**config.mk**
```make
export PLATFORM = ihp-sg13g2
export DESIGN_NAME = program_loader
export DESIGN_NICKNAME = d
export VERILOG_FILES = /design/src/rtl/program_loader_pkg.sv /design/src/rtl/program_loader_byte_assembler.sv /design/src/rtl/program_loader.sv
export SDC_FILE = /design/constraint.sdc
export NUM_CORES = 1
export LEC_CHECK = 0
export ABC_AREA = 1
export BUFFER_PORTS_ARGS = -buffer_cell sg13g2_buf_2
export CORE_MARGIN = 22
export CORE_UTILIZATION = 52
export DETAILED_ROUTE_END_ITERATION = 10
export HOLD_SLACK_MARGIN = 0.12
export PLACE_DENSITY = 0.78
export SKIP_CTS_REPAIR_TIMING = 1
export SYNTH_ARGS = -nofsm -noshare
export SYNTH_HDL_FRONTEND = slang
export SYNTH_HIERARCHICAL = 1
export SYNTH_SLANG_ARGS = --single-unit
```
**constraint.sdc**
```tcl
create_clock -name clock -period 1.3 [get_ports clock]
set_input_delay 0 -clock clock [delete_from_list [all_inputs] [get_ports clock]]
set_output_delay 0 -clock clock [all_outputs]
set_load 0.1 [all_outputs]
```
**src/rtl/program_loader_pkg.sv**
```systemverilog
`default_nettype none
// ============================================================================
//  Module   : program_loader_pkg
//  Purpose  : State encodings, field widths and helpers shared by the loader.
//  Revision : 1.0  initial release
// ============================================================================
package program_loader_pkg;

    localparam int c_LEN_W      = 16;
    localparam int c_BYTE_CNT_W = 2;
    localparam int c_STATE_W    = 3;

    localparam logic [c_STATE_W-1:0] c_ST_LEN_HI = 3'd0;
    localparam logic [c_STATE_W-1:0] c_ST_LEN_LO = 3'd1;
    localparam logic [c_STATE_W-1:0] c_ST_DATA   = 3'd2;
    localparam logic [c_STATE_W-1:0] c_ST_CHECK  = 3'd3;
    localparam logic [c_STATE_W-1:0] c_ST_DONE   = 3'd4;
    localparam logic [c_STATE_W-1:0] c_ST_ERROR  = 3'd5;

    typedef logic [c_LEN_W-1:0] len_t;

    // A word count may equal the memory depth but never exceed it.
    function automatic logic len_too_big(input len_t len, input int addr_width);
        return {1'b0, len} > (17'(1) << addr_width);
    endfunction

endpackage
`default_nettype wire

```
**src/rtl/program_loader_byte_assembler.sv**
```systemverilog
`default_nettype none
// ============================================================================
//  Module   : byte_assembler
//  Purpose  : Packs accepted bytes big-endian into 32-bit words.
//  Revision : 1.0  initial release
// ============================================================================
module byte_assembler
    import program_loader_pkg::*;
(
    input  logic        clk,
    input  logic        rst,
    input  logic        clear,
    input  logic        accept,
    input  logic [7:0]  byte_in,
    output logic [31:0] word,
    output logic        word_valid
);

    // The three oldest bytes are stored; the fourth completes the word on the fly
    // so the word is usable in the very cycle its last byte is accepted.
    logic [23:0]             r_shift;
    logic [c_BYTE_CNT_W-1:0] r_cnt;

    assign word       = {r_shift, byte_in};
    assign word_valid = accept && (r_cnt == 2'd3);

    always_ff @(posedge clk) begin
        if (rst || clear) begin
            r_shift <= '0;
            r_cnt   <= '0;
        end else if (accept) begin
            r_shift <= word[23:0];
            r_cnt   <= r_cnt + 2'd1;
        end
    end

endmodule
`default_nettype wire

```
**src/rtl/program_loader.sv**
```systemverilog
`default_nettype none
// ============================================================================
//  Module   : program_loader
//  Purpose  : Boot-stream loader writing instruction memory, then releasing CPU.
//             Optional checksum trailer enabled by macro LOADER_CHECKSUM_EN.
//  Revision : 1.0  initial release
// ============================================================================
module program_loader
    import program_loader_pkg::*;
#(
    parameter int ADDR_WIDTH = 10
)
(
    input  logic                  clock,
    input  logic                  reset,
    input  logic [7:0]            in_data,
    input  logic                  in_valid,
    output logic                  in_ready,
    output logic                  mem_we,
    output logic [ADDR_WIDTH-1:0] mem_addr,
    output logic [31:0]           mem_wdata,
    output logic                  cpu_reset,
    output logic                  done,
    output logic                  error
);

`ifdef LOADER_CHECKSUM_EN
    localparam logic [c_STATE_W-1:0] c_ST_AFTER_PAYLOAD = c_ST_CHECK;
    logic [31:0] r_csum;
`else
    localparam logic [c_STATE_W-1:0] c_ST_AFTER_PAYLOAD = c_ST_DONE;
`endif

    logic [c_STATE_W-1:0]  r_state;
    logic [c_STATE_W-1:0]  w_state_next;
    logic                  w_rx_state;
    logic                  w_accept;
    logic                  w_len_clear;
    logic                  w_word_valid;
    logic                  w_data_word;
    logic [31:0]           w_word;
    len_t                  w_len;
    len_t                  r_words_left;
    logic                  r_mem_we;
    logic [ADDR_WIDTH-1:0] r_mem_addr;
    logic [31:0]           r_mem_wdata;
    logic                  r_cpu_reset;
    logic                  r_done;
    logic                  r_error;

    always_comb begin
        w_rx_state = 1'b0;
        case (r_state)
            c_ST_LEN_HI, c_ST_LEN_LO, c_ST_DATA: w_rx_state = 1'b1;
`ifdef LOADER_CHECKSUM_EN
            c_ST_CHECK:                          w_rx_state = 1'b1;
`endif
            default:                             w_rx_state = 1'b0;
        endcase
    end

    assign in_ready    = w_rx_state && !reset;
    assign w_accept    = in_valid && in_ready;
    assign w_len_clear = w_accept && (r_state == c_ST_LEN_LO);
    assign w_data_word = w_word_valid && (r_state == c_ST_DATA);
    assign w_len       = w_word[c_LEN_W-1:0];

    // Shared packer: LEN_HI/LEN_LO fill the low half, then it is cleared for payload.
    byte_assembler u_byte_assembler (
        .clk        (clock),
        .rst        (reset),
        .clear      (w_len_clear),
        .accept     (w_accept),
        .byte_in    (in_data),
        .word       (w_word),
        .word_valid (w_word_valid)
    );

    always_comb begin
        w_state_next = r_state;
        case (r_state)
            c_ST_LEN_HI: begin
                if (w_accept) w_state_next = c_ST_LEN_LO;
            end
            c_ST_LEN_LO: begin
                if (w_accept) begin
                    if (w_len == '0)
                        w_state_next = c_ST_AFTER_PAYLOAD;
                    else if (len_too_big(w_len, ADDR_WIDTH))
                        w_state_next = c_ST_ERROR;
                    else
                        w_state_next = c_ST_DATA;
                end
            end
            c_ST_DATA: begin
                if (w_word_valid && (r_words_left == c_LEN_W'(1)))
                    w_state_next = c_ST_AFTER_PAYLOAD;
            end
`ifdef LOADER_CHECKSUM_EN
            c_ST_CHECK: begin
                if (w_word_valid)
                    w_state_next = (w_word == r_csum) ? c_ST_DONE : c_ST_ERROR;
            end
`endif
            default: w_state_next = r_state;
        endcase
    end

    always_ff @(posedge clock) begin
        if (reset) begin
            r_state      <= c_ST_LEN_HI;
            r_words_left <= '0;
            r_mem_we     <= 1'b0;
            r_mem_addr   <= '0;
            r_mem_wdata  <= '0;
            r_cpu_reset  <= 1'b1;
            r_done       <= 1'b0;
            r_error      <= 1'b0;
        end else begin
            r_state  <= w_state_next;
            r_mem_we <= w_data_word;
            if (w_data_word)
                r_mem_wdata <= w_word;
            // Address advances in the cycle after each strobe so it is stable during it.
            if (r_mem_we)
                r_mem_addr <= r_mem_addr + ADDR_WIDTH'(1);
            if (w_len_clear)
                r_words_left <= w_len;
            else if (w_data_word)
                r_words_left <= r_words_left - c_LEN_W'(1);
            // done/cpu_reset lag DONE by one cycle so they follow the final write strobe.
            r_done      <= (r_state == c_ST_DONE);
            r_cpu_reset <= (r_state != c_ST_DONE);
            r_error     <= (w_state_next == c_ST_ERROR);
        end
    end

`ifdef LOADER_CHECKSUM_EN
    always_ff @(posedge clock) begin
        if (reset)
            r_csum <= '0;
        else if (w_data_word)
            r_csum <= r_csum ^ w_word;
    end
`endif

    assign mem_we    = r_mem_we;
    assign mem_addr  = r_mem_addr;
    assign mem_wdata = r_mem_wdata;
    assign cpu_reset = r_cpu_reset;
    assign done      = r_done;
    assign error     = r_error;

endmodule
`default_nettype wire

```
* Word level (Yosys, flattened, before mapping)
Cells that the tools add are included.
W data, S select, Z words.
** Operators by class
- Reduce and logical (&&, ||, !) cells :: 12
- Add/sub/neg operators :: 3
- Eq/ne operators :: 7
- Multiplexer cells :: 9
- Magnitude comparators :: 1
** Operator list (count)
- $mux W16 :: 2
- $eq A16 B1 Y1 const B :: 1
- $gt A16 B11 Y1 const B :: 1
- $logic_not A16 Y1 :: 1
- $sub A16 B1 Y16 const B :: 1
- $mux W3 :: 5
- $add A10 B1 Y10 const B :: 1
- $pmux W3 S3 :: 1
- $eq A3 B3 Y1 const B :: 2
- $logic_and A1 B1 Y1 :: 6
- $eq A3 B1 Y1 const B :: 1
- $eq A3 B2 Y1 const B :: 1
- $logic_not A3 Y1 :: 1
- $ne A3 B3 Y1 const B :: 1
- $reduce_or A3 Y1 :: 1
- $add A2 B1 Y2 const B :: 1
- $eq A2 B2 Y1 const B :: 1
- $reduce_bool A2 Y1 :: 1
- $logic_not A1 Y1 :: 1
- $logic_or A1 B1 Y1 :: 1
- $mux W1 :: 1
** Word-level totals
- Bits in registers :: 91
- Output and inout bits :: 47
- Input bits :: 11

* Depth between registers and ports, before layout
Gate-level depths: netlist of run 1.
- Word-level depth :: 10
- Depth in mapped cells :: 13
- Gate-level depth less buffers :: 12

* By module
The synthesis of run 1 kept the hierarchy.
** By module, submodules not included
- program_loader :: seq. area each 3184.3 sq um, cells an instance 359, instances 1, area an instance 5627.8 sq um
- byte_assembler :: seq. area each 1273.7 sq um, cells an instance 125, instances 1, area an instance 2322.4 sq um

* Worst setup path before layout of run 1
No wires, ideal clock.
- Path type :: flip-flop to flip-flop
- From :: register r_mem_addr[1], in the netlist mem_addr[1]
- To :: register r_mem_addr[9], in the netlist mem_addr[9]
- Required time :: 1.170 ns
- Clock period less this slack :: 1.538 ns
- Setup slack :: -0.238 ns
- Arrival time :: 1.408 ns
- Stages on the path, launching flop included :: 11
- Cell sequence :: dfrbpq_1 -> nor2b_2 -> and2_1 -> nand2_1 -> nor2b_2 -> nand2_1 -> nor2b_2 -> nand2_1 -> nor2b_1 -> nor2_1 -> nor3_1
** On the way
- Longest elaborated chain between the ends :: 1
** Ends and longest elaborated chain
- start, declared :: line program_loader.sv:45 : logic [ADDR_WIDTH-1:0] r_mem_addr;
- start signal, assigned :: line program_loader.sv:126 : r_mem_addr <= r_mem_addr + ADDR_WIDTH'(1);
- $add A10 B1 Y10 :: line program_loader.sv:126
Every way passes these cells.
A chain may end at the register's enable or synchronous reset.

* Worst setup path in the final report of run 1
- From :: register r_state[1]
- To :: register r_words_left[10]
** On the way
- Longest elaborated chain between the ends :: 8
** Ends and longest elaborated chain
- start, declared :: line program_loader.sv:34 : logic [c_STATE_W-1:0] r_state;
- start signal, assigned :: line program_loader.sv:111 : r_state <= c_ST_LEN_HI;
- start signal, assigned :: line program_loader.sv:120 : r_state <= w_state_next;
- $eq A3 B1 Y1, or another cell as far along :: line program_loader.sv:53, program_loader.sv:64
- $reduce_or A3 Y1 :: line program_loader.sv:53 : case (r_state)
- $mux W1 :: line program_loader.sv:53
- $logic_and A1 B1 Y1 :: line program_loader.sv:62 : assign in_ready = w_rx_state && !reset;
- $logic_and A1 B1 Y1 :: line program_loader.sv:63 : assign w_accept = in_valid && in_ready;
- $logic_and A1 B1 Y1 :: line program_loader_byte_assembler.sv:25 : assign word_valid = accept && (r_cnt == 2'd3);
- $logic_and A1 B1 Y1 :: line program_loader.sv:65 : assign w_data_word = w_word_valid && (r_state == c_ST_DATA);
- $reduce_bool A2 Y1 (no source line)
- end signal, assigned :: line program_loader.sv:128 : r_words_left <= w_len;
- end signal, assigned :: line program_loader.sv:130 : r_words_left <= r_words_left - c_LEN_W'(1);
- end, declared :: line program_loader.sv:43 : len_t r_words_left;
Several ways; a longest one is shown, not always the timed one.

==> results of run 1 <==
synth_stat cells:
cell type and instances:
buf_8 6, nor3_2 2, nand2_2 3, nand3b_1 1, buf_16 1, nor2b_1 5
tiehi 2, nand3_1 13, nor4_1 3, dfrbpq_1 91, nor4_2 1, a22oi_1 12
xnor2_1 1, a21oi_1 64, nor2_2 3, nor2_1 19, and2_1 5, a21o_1 3
o21ai_1 42, buf_1 25, inv_1 64, nor3_1 14, inv_16 1, nand2_1 69
nand4_1 4, nand2b_1 5, nor2b_2 3, a21oi_2 21, inv_4 1
cells by family after synthesis:
family	Yosys count	share of synthesized area
DFF	91	0.5607
buffers and inverters	98	0.09585
xor gates and xnor gates	1	0.001826
AOI/OAI and AO/OA	142	0.1805
and+or+nand+nor	150	0.1593
other	2	0.001826
routing by layer:
metal	vias to the layer above	track usage	wire [µm]
Metal5	-	0	33
Metal4	5	0.0006422	584
Metal3	96	0.1061	6075
Metal1	2026	-	-
Metal2	1661	0.1745	8134
flip-flops by register name (all words and copies together) (netlist names):
signal                    flops
mem_we                        1
u_byte_assembler/r_cnt        2
r_state                       3
cpu_reset                     1
error                         1
r_words_left                 16
mem_addr                     10
done                          1
mem_wdata                    32
u_byte_assembler/r_shift     24
tightest hold or removal path, delay by kind of cell:
family	cells	cell delay [ps]
buf+inv	2	450
simple gates	1	40
final cells by class:
type | instances | area [µm²]
flip-flops and latches | 91 | 4469
clock buffers | 27 | 464.5
repair buffers | 143 | 1428
inverters | 66 | 397.4
multi-input cells | 293 | 2767
fillers | 742 | 4708
tie cells | 91 | 660.4
clock inverters | 5 | 27.22
power by group through the flow:
stage	Sequential [mW]	Clock [mW]	Combinational, mW
floorplan	3.88	0	0.214
global placement	3.88	0	0.266
detailed placement	3.88	0	0.272
CTS	3.84	1.78	0.274
global route	3.84	1.88	0.354
finish	3.84	1.74	0.320
how the worst max path moves through the flow:
stage	from	cells after the start	to
2_1_floorplan	r_state[0]$_SDFF_PP0_	12	r_words_left[12]$_SDFFE_PP0P_
3_3_place_gp	r_state[0]$_SDFF_PP0_	11	mem_wdata[2]$_SDFFE_PP0P_
3_5_place_dp	r_state[0]$_SDFF_PP0_	11	mem_wdata[20]$_SDFFE_PP0P_
4_1_cts	r_state[0]$_SDFF_PP0_	11	mem_wdata[2]$_SDFFE_PP0P_
5_1_grt	r_state[1]$_SDFF_PP0_	8	r_words_left[10]$_SDFFE_PP0P_
6_report	r_state[1]$_SDFF_PP0_	8	r_words_left[10]$_SDFFE_PP0P_
per-stage QoR:
stage               hold slack (ps)  worst slack, ps  power, mW    util
finish                        191.9            29.51      5.896  0.6845
global route                  173.0           -39.81      6.071  0.6845
CTS                          -177.1           -49.75      5.888  0.6542
detailed placement            180.5           -33.84      4.150  0.6212
global placement              175.6            41.53      4.144  0.6203
floorplan                     116.8           -6.110      4.093       -
==> metrics, run 1 <==
Post-DRT Antenna Nets=0; # clock sinks=91; vias per cell=5.291; crit share post-route=0.9773; dominant cells by area after synthesis=dfrbpq_1 (56%), a21oi_1 (7.3%), nand2_1 (6.3%), o21ai_1 (4.8%), inv_1 (4.4%); Die Wd=167.7 µm; P_leak=350.0 nW; vias in the first global route=3694; Peak VDD IR=9.854 mV; Final Max Slew Viols=0; Gate power share=0.054; Worst Min Path Start=reset; slowest CP cell=dfrbpq_1; initial antenna violation count=0; Cell Area, Placed=9270 µm²; Layout area overhead=28.46%; share of cells above drive strength 1=0.2053; height of the die=167.7 µm; crit end category=register; commonest non-fill, non-tap cell in the layout=tiehi; Top cell by count, worst path=buf_1; Worst Tran Pin Value=243.0 ps; grt ovf=0; # DRC=0; Hold EP=mem_addr[0]$_SDFFE_PP0P_; Setup TNS=0 ps; Total Routed Length=14830 µm; clk slew on worst S/H paths=40 ps; DRT Pass-1 Iters=4; CP peak stage delay=180 ps; Power Density=577.2 nW/µm²; Seq pwr share=0.651; Switching Share=0.1583; Reg2Reg Depth=8; Final Hold Fails=0; CP Max Fanout=8; CTS tree=built; Avg Synthesized Cell Area=16.43 µm²; Max Root-Sink Buffers=2; cells after synthesis=484; Synth cell types=29; Worst Skew=8.390 ps; biggest area consumer among synthesized cells=dfrbpq_1; RR Endpoint=r_words_left[10]$_SDFFE_PP0P_; DP HPWL=11340 µm; largest delay contributor family on the critical path=buffers and inverters; starting density of the core=0.5328; CTS buffer count=17; Ant. Diodes=0; number of cell rows=32; Yosys top cell area share=0.5607; Clock power frac=0.295; layout net count=714; Yosys warning total=4; Req. time, crit path=1510 ps; Port Buf Inserts=57; Relative slew margins=0.9031; WL/cell=20.71 µm; largest net degree at the start of global routing=17; RSZ-0062 raised after global routing=true; Worst EP arrival=1480 ps; Fmax=787.1 MHz; crit path time final=1270 ps; reg2reg setup slack=30 ps; total global routing track utilization=0.06834; worst skew pair latency=340 ps; hold path cells=3; total die area=28110 µm²; total of max-cap violations=0; Final GP Congestion=0.5338; Switching Power=0.9335 mW; worst hold path class=in -> reg; final setup fails=0; Worst Path Buf+Inv=4; result of the run=finished, violations left; Setup CP Type=reg -> reg; startpoint type of the worst setup path=register; Syn Std Cell Area=7951 µm²; worst-path cell chain=buf_1 > inv_1 > nand4_1 > nor2_2 > buf_4 > buf_1 > a22oi_1 > a21oi_1; Design Area, Final=10210 µm²; Critical R2R Launch=r_state[1]$_SDFF_PP0_; via count=3788; Seq cells post-synth=91; max-fanout violation count=1; DR iter-0 viols=289; H-tree Lvls=4; clk root buf=buf_4; commonest non-fill, non-tap cells in the layout=tiehi (91), dfrbpq_1 (85), inv_1 (67); Well Taps=0; internal power=4.962 mW; core area=14920 µm²; Placed Cells incl. Taps=659; Seq/Total Area, Yosys=0.5607; Non-Filler Instances=716; failing checks=max-fanout violations; io pins=58; first-pass GRT wire length=22320 µm
Note: power is estimated with default switching activity, not from simulation.
==> run 2, diff against run 1 <==
--- a/config.mk
+++ b/config.mk
@@ -7,11 +7,12 @@
 export LEC_CHECK = 0
 export ABC_AREA = 1
 export BUFFER_PORTS_ARGS = -buffer_cell sg13g2_buf_2
-export CORE_MARGIN = 22
-export CORE_UTILIZATION = 52
+export CAP_MARGIN = 10
+export CORE_MARGIN = 20
+export CORE_UTILIZATION = 45
 export DETAILED_ROUTE_END_ITERATION = 10
 export HOLD_SLACK_MARGIN = 0.12
-export PLACE_DENSITY = 0.78
+export PLACE_DENSITY = 0.69
 export SKIP_CTS_REPAIR_TIMING = 1
 export SYNTH_ARGS = -nofsm -noshare
 export SYNTH_HDL_FRONTEND = slang
==> metrics, run 2 (synthesized netlist as in run 1, its figures left out) <==
Setup CP Type=reg -> reg; Post-DRT Antenna Nets=0 (unchanged); Layout area overhead=28.85%; internal power=4.963 mW (about the same); total of max-cap violations=0 (unchanged); Peak VDD IR=11.96 mV (+21%); Power Density=578.0 nW/µm² (+0.12%); CTS tree=built; Hold WS=134.8 ps (-57.06 ps); Worst Tran Pin Value=297.9 ps (+54.83 ps); clk root buf=buf_4; Ant. Diodes=0 (unchanged); vias per cell=5.224 (-1.3%); max reg flops=32 (unchanged); WL/cell=20.81 µm (+0.50%); Relative slew margins=0.8812 (-0.02187); Seq pwr share=0.648 (-0.003); Final Power=5.921 mW (+0.43%); largest net degree at the start of global routing=17 (unchanged); DRT Pass-1 Iters=4 (unchanged); core area=17030 µm² (+14%); share of cells above drive strength 1=0.2222 (+0.01691); Worst EP arrival=1440 ps (-40 ps); Total Routed Length=14980 µm (+1.1%); via count=3761 (-0.71%); worst skew pair latency=340 ps (about the same); Final Max Slew Viols=0 (unchanged); crit share post-route=0.9551 (-0.02219); height of the die=172.9 µm (+3.1%); Port Buf Inserts=57 (unchanged); Final GP Congestion=0.5349 (+0.21%); first-pass GRT wire length=23320 µm (+4.5%); Die Wd=172.9 µm (+3.1%); Switching Share=0.1617 (+0.003318); Cell Area, Placed=9284 µm² (+0.16%); failing checks=max-fanout violations; grt ovf=0 (unchanged); Non-Filler Instances=720 (+0.56%); commonest non-fill, non-tap cells in the layout=tiehi (91), dfrbpq_1 (84), buf_2 (68); layout net count=718 (+0.56%); # DRC=0 (unchanged); Req. time, crit path=1500 ps (about the same); H-tree Lvls=4 (unchanged); starting density of the core=0.4670 (-0.06587); Final Hold Fails=0 (unchanged); Design Area, Final=10240 µm² (+0.30%); clk slew on worst S/H paths=40 ps (about the same); FF+latch area=4471 µm² (about the same); startpoint type of the worst setup path=register; RSZ-0062 raised after global routing=true; commonest non-fill, non-tap cell in the layout=tiehi; # clock sinks=91 (unchanged); total die area=29900 µm² (+6.4%); vias in the first global route=3864 (+4.6%); Clock power frac=0.297 (+0.002); Worst Skew=7.995 ps (-0.3953 ps); CP Max Fanout=3 (-5); total global routing track utilization=0.06606 (-0.002281); crit path time final=1242 ps (-28.84 ps); Switching Power=0.9572 mW (+2.5%); initial antenna violation count=0 (unchanged); result of the run=finished, violations left; Max Root-Sink Buffers=2 (unchanged); P_leak=476.5 nW (+36%); max-fanout violation count=1 (unchanged); worst hold path class=in -> reg; number of cell rows=34 (+6.3%); DP HPWL=11600 µm (+2.4%); DR iter-0 viols=227 (-21%); crit end category=register; Well Taps=0 (unchanged); final setup fails=0 (unchanged); Gate power share=0.055 (about the same); Placed Cells incl. Taps=660 (+0.15%); Fill cells=921 (+24%); CTS buffer count=17 (unchanged); io pins=58 (unchanged); area of the multi-input gates=2785 µm² (+0.66%); Fmax=805.4 MHz (+2.3%)
[run 2: cell types whose count changed in the layout (fill, tap and decap cells not counted), sizes merged]
cell         before  now
buf             154  161
dlygate4sd3      16   13
[run 2: layout make-up]
type | count | area share
Timing Repair Buffer | 147 | 0.1403
Clock buffer | 27 | 0.04534
Clock inverter | 5 | 0.002657
Multi-Input combinational cell | 293 | 0.2719
Sequential cell | 91 | 0.4364
Tie cell | 91 | 0.06447
Inverter | 66 | 0.03897
[run 2: final timing paths]
kind | startpoint | endpoint | slack (ps) | depth (start not counted)
setup / recovery | r_state[0]$_SDFF_PP0_ | error$_SDFF_PP0_ | 60 | 11
hold / removal | reset | u_byte_assembler/r_shift[14]$_SDFFE_PP0P_ | 130 | 7
setup reg to reg | r_state[0]$_SDFF_PP0_ | error$_SDFF_PP0_ | 60 | 11
hold reg to reg | mem_wdata[18]$_SDFFE_PP0P_ | mem_wdata[18]$_SDFFE_PP0P_ | 290 | 2
[run 2: per-stage QoR]
step                      TNS [ps]  utilization  setup slack, ps
final                            0       0.6017            58.36
after global routing        -160.1       0.6017           -36.30
after CTS                   -594.0       0.5742           -44.24
after detailed placement    -262.8       0.5453           -28.84
after global placement           0       0.5453            24.36
after floorplan             -41.17            -           -6.110
[run 2: worst max-delay path, cell delays in order (launching register included)]
cell and delay [ps]:
dfrbpq_1 180, a21oi_2 80, nand2_2 70, nor2b_2 60, nand3_1 100, inv_1 60, nand2_2 70, buf_2 100
nor3_2 120, nand2b_1 110, nand3_1 80, nor2b_1 80
[run 2: layer usage]
metal / routed length, µm / vias up / global-route usage
Metal5: 0 / - / 0
Metal4: 386 / 0 / 0
Metal3: 6410 / 60 / 0.1072
Metal2: 8187 / 1678 / 0.1634
Metal1: - / 2023 / -
[run 2: power by group through the flow]
stage	Sequential, mW	Combinational, mW	Clock, mW
detailed placement	3.88	0.274	0
floorplan	3.88	0.214	0
finish	3.84	0.324	1.76
CTS	3.84	0.276	1.80
global route	3.84	0.360	1.90
global placement	3.88	0.269	0
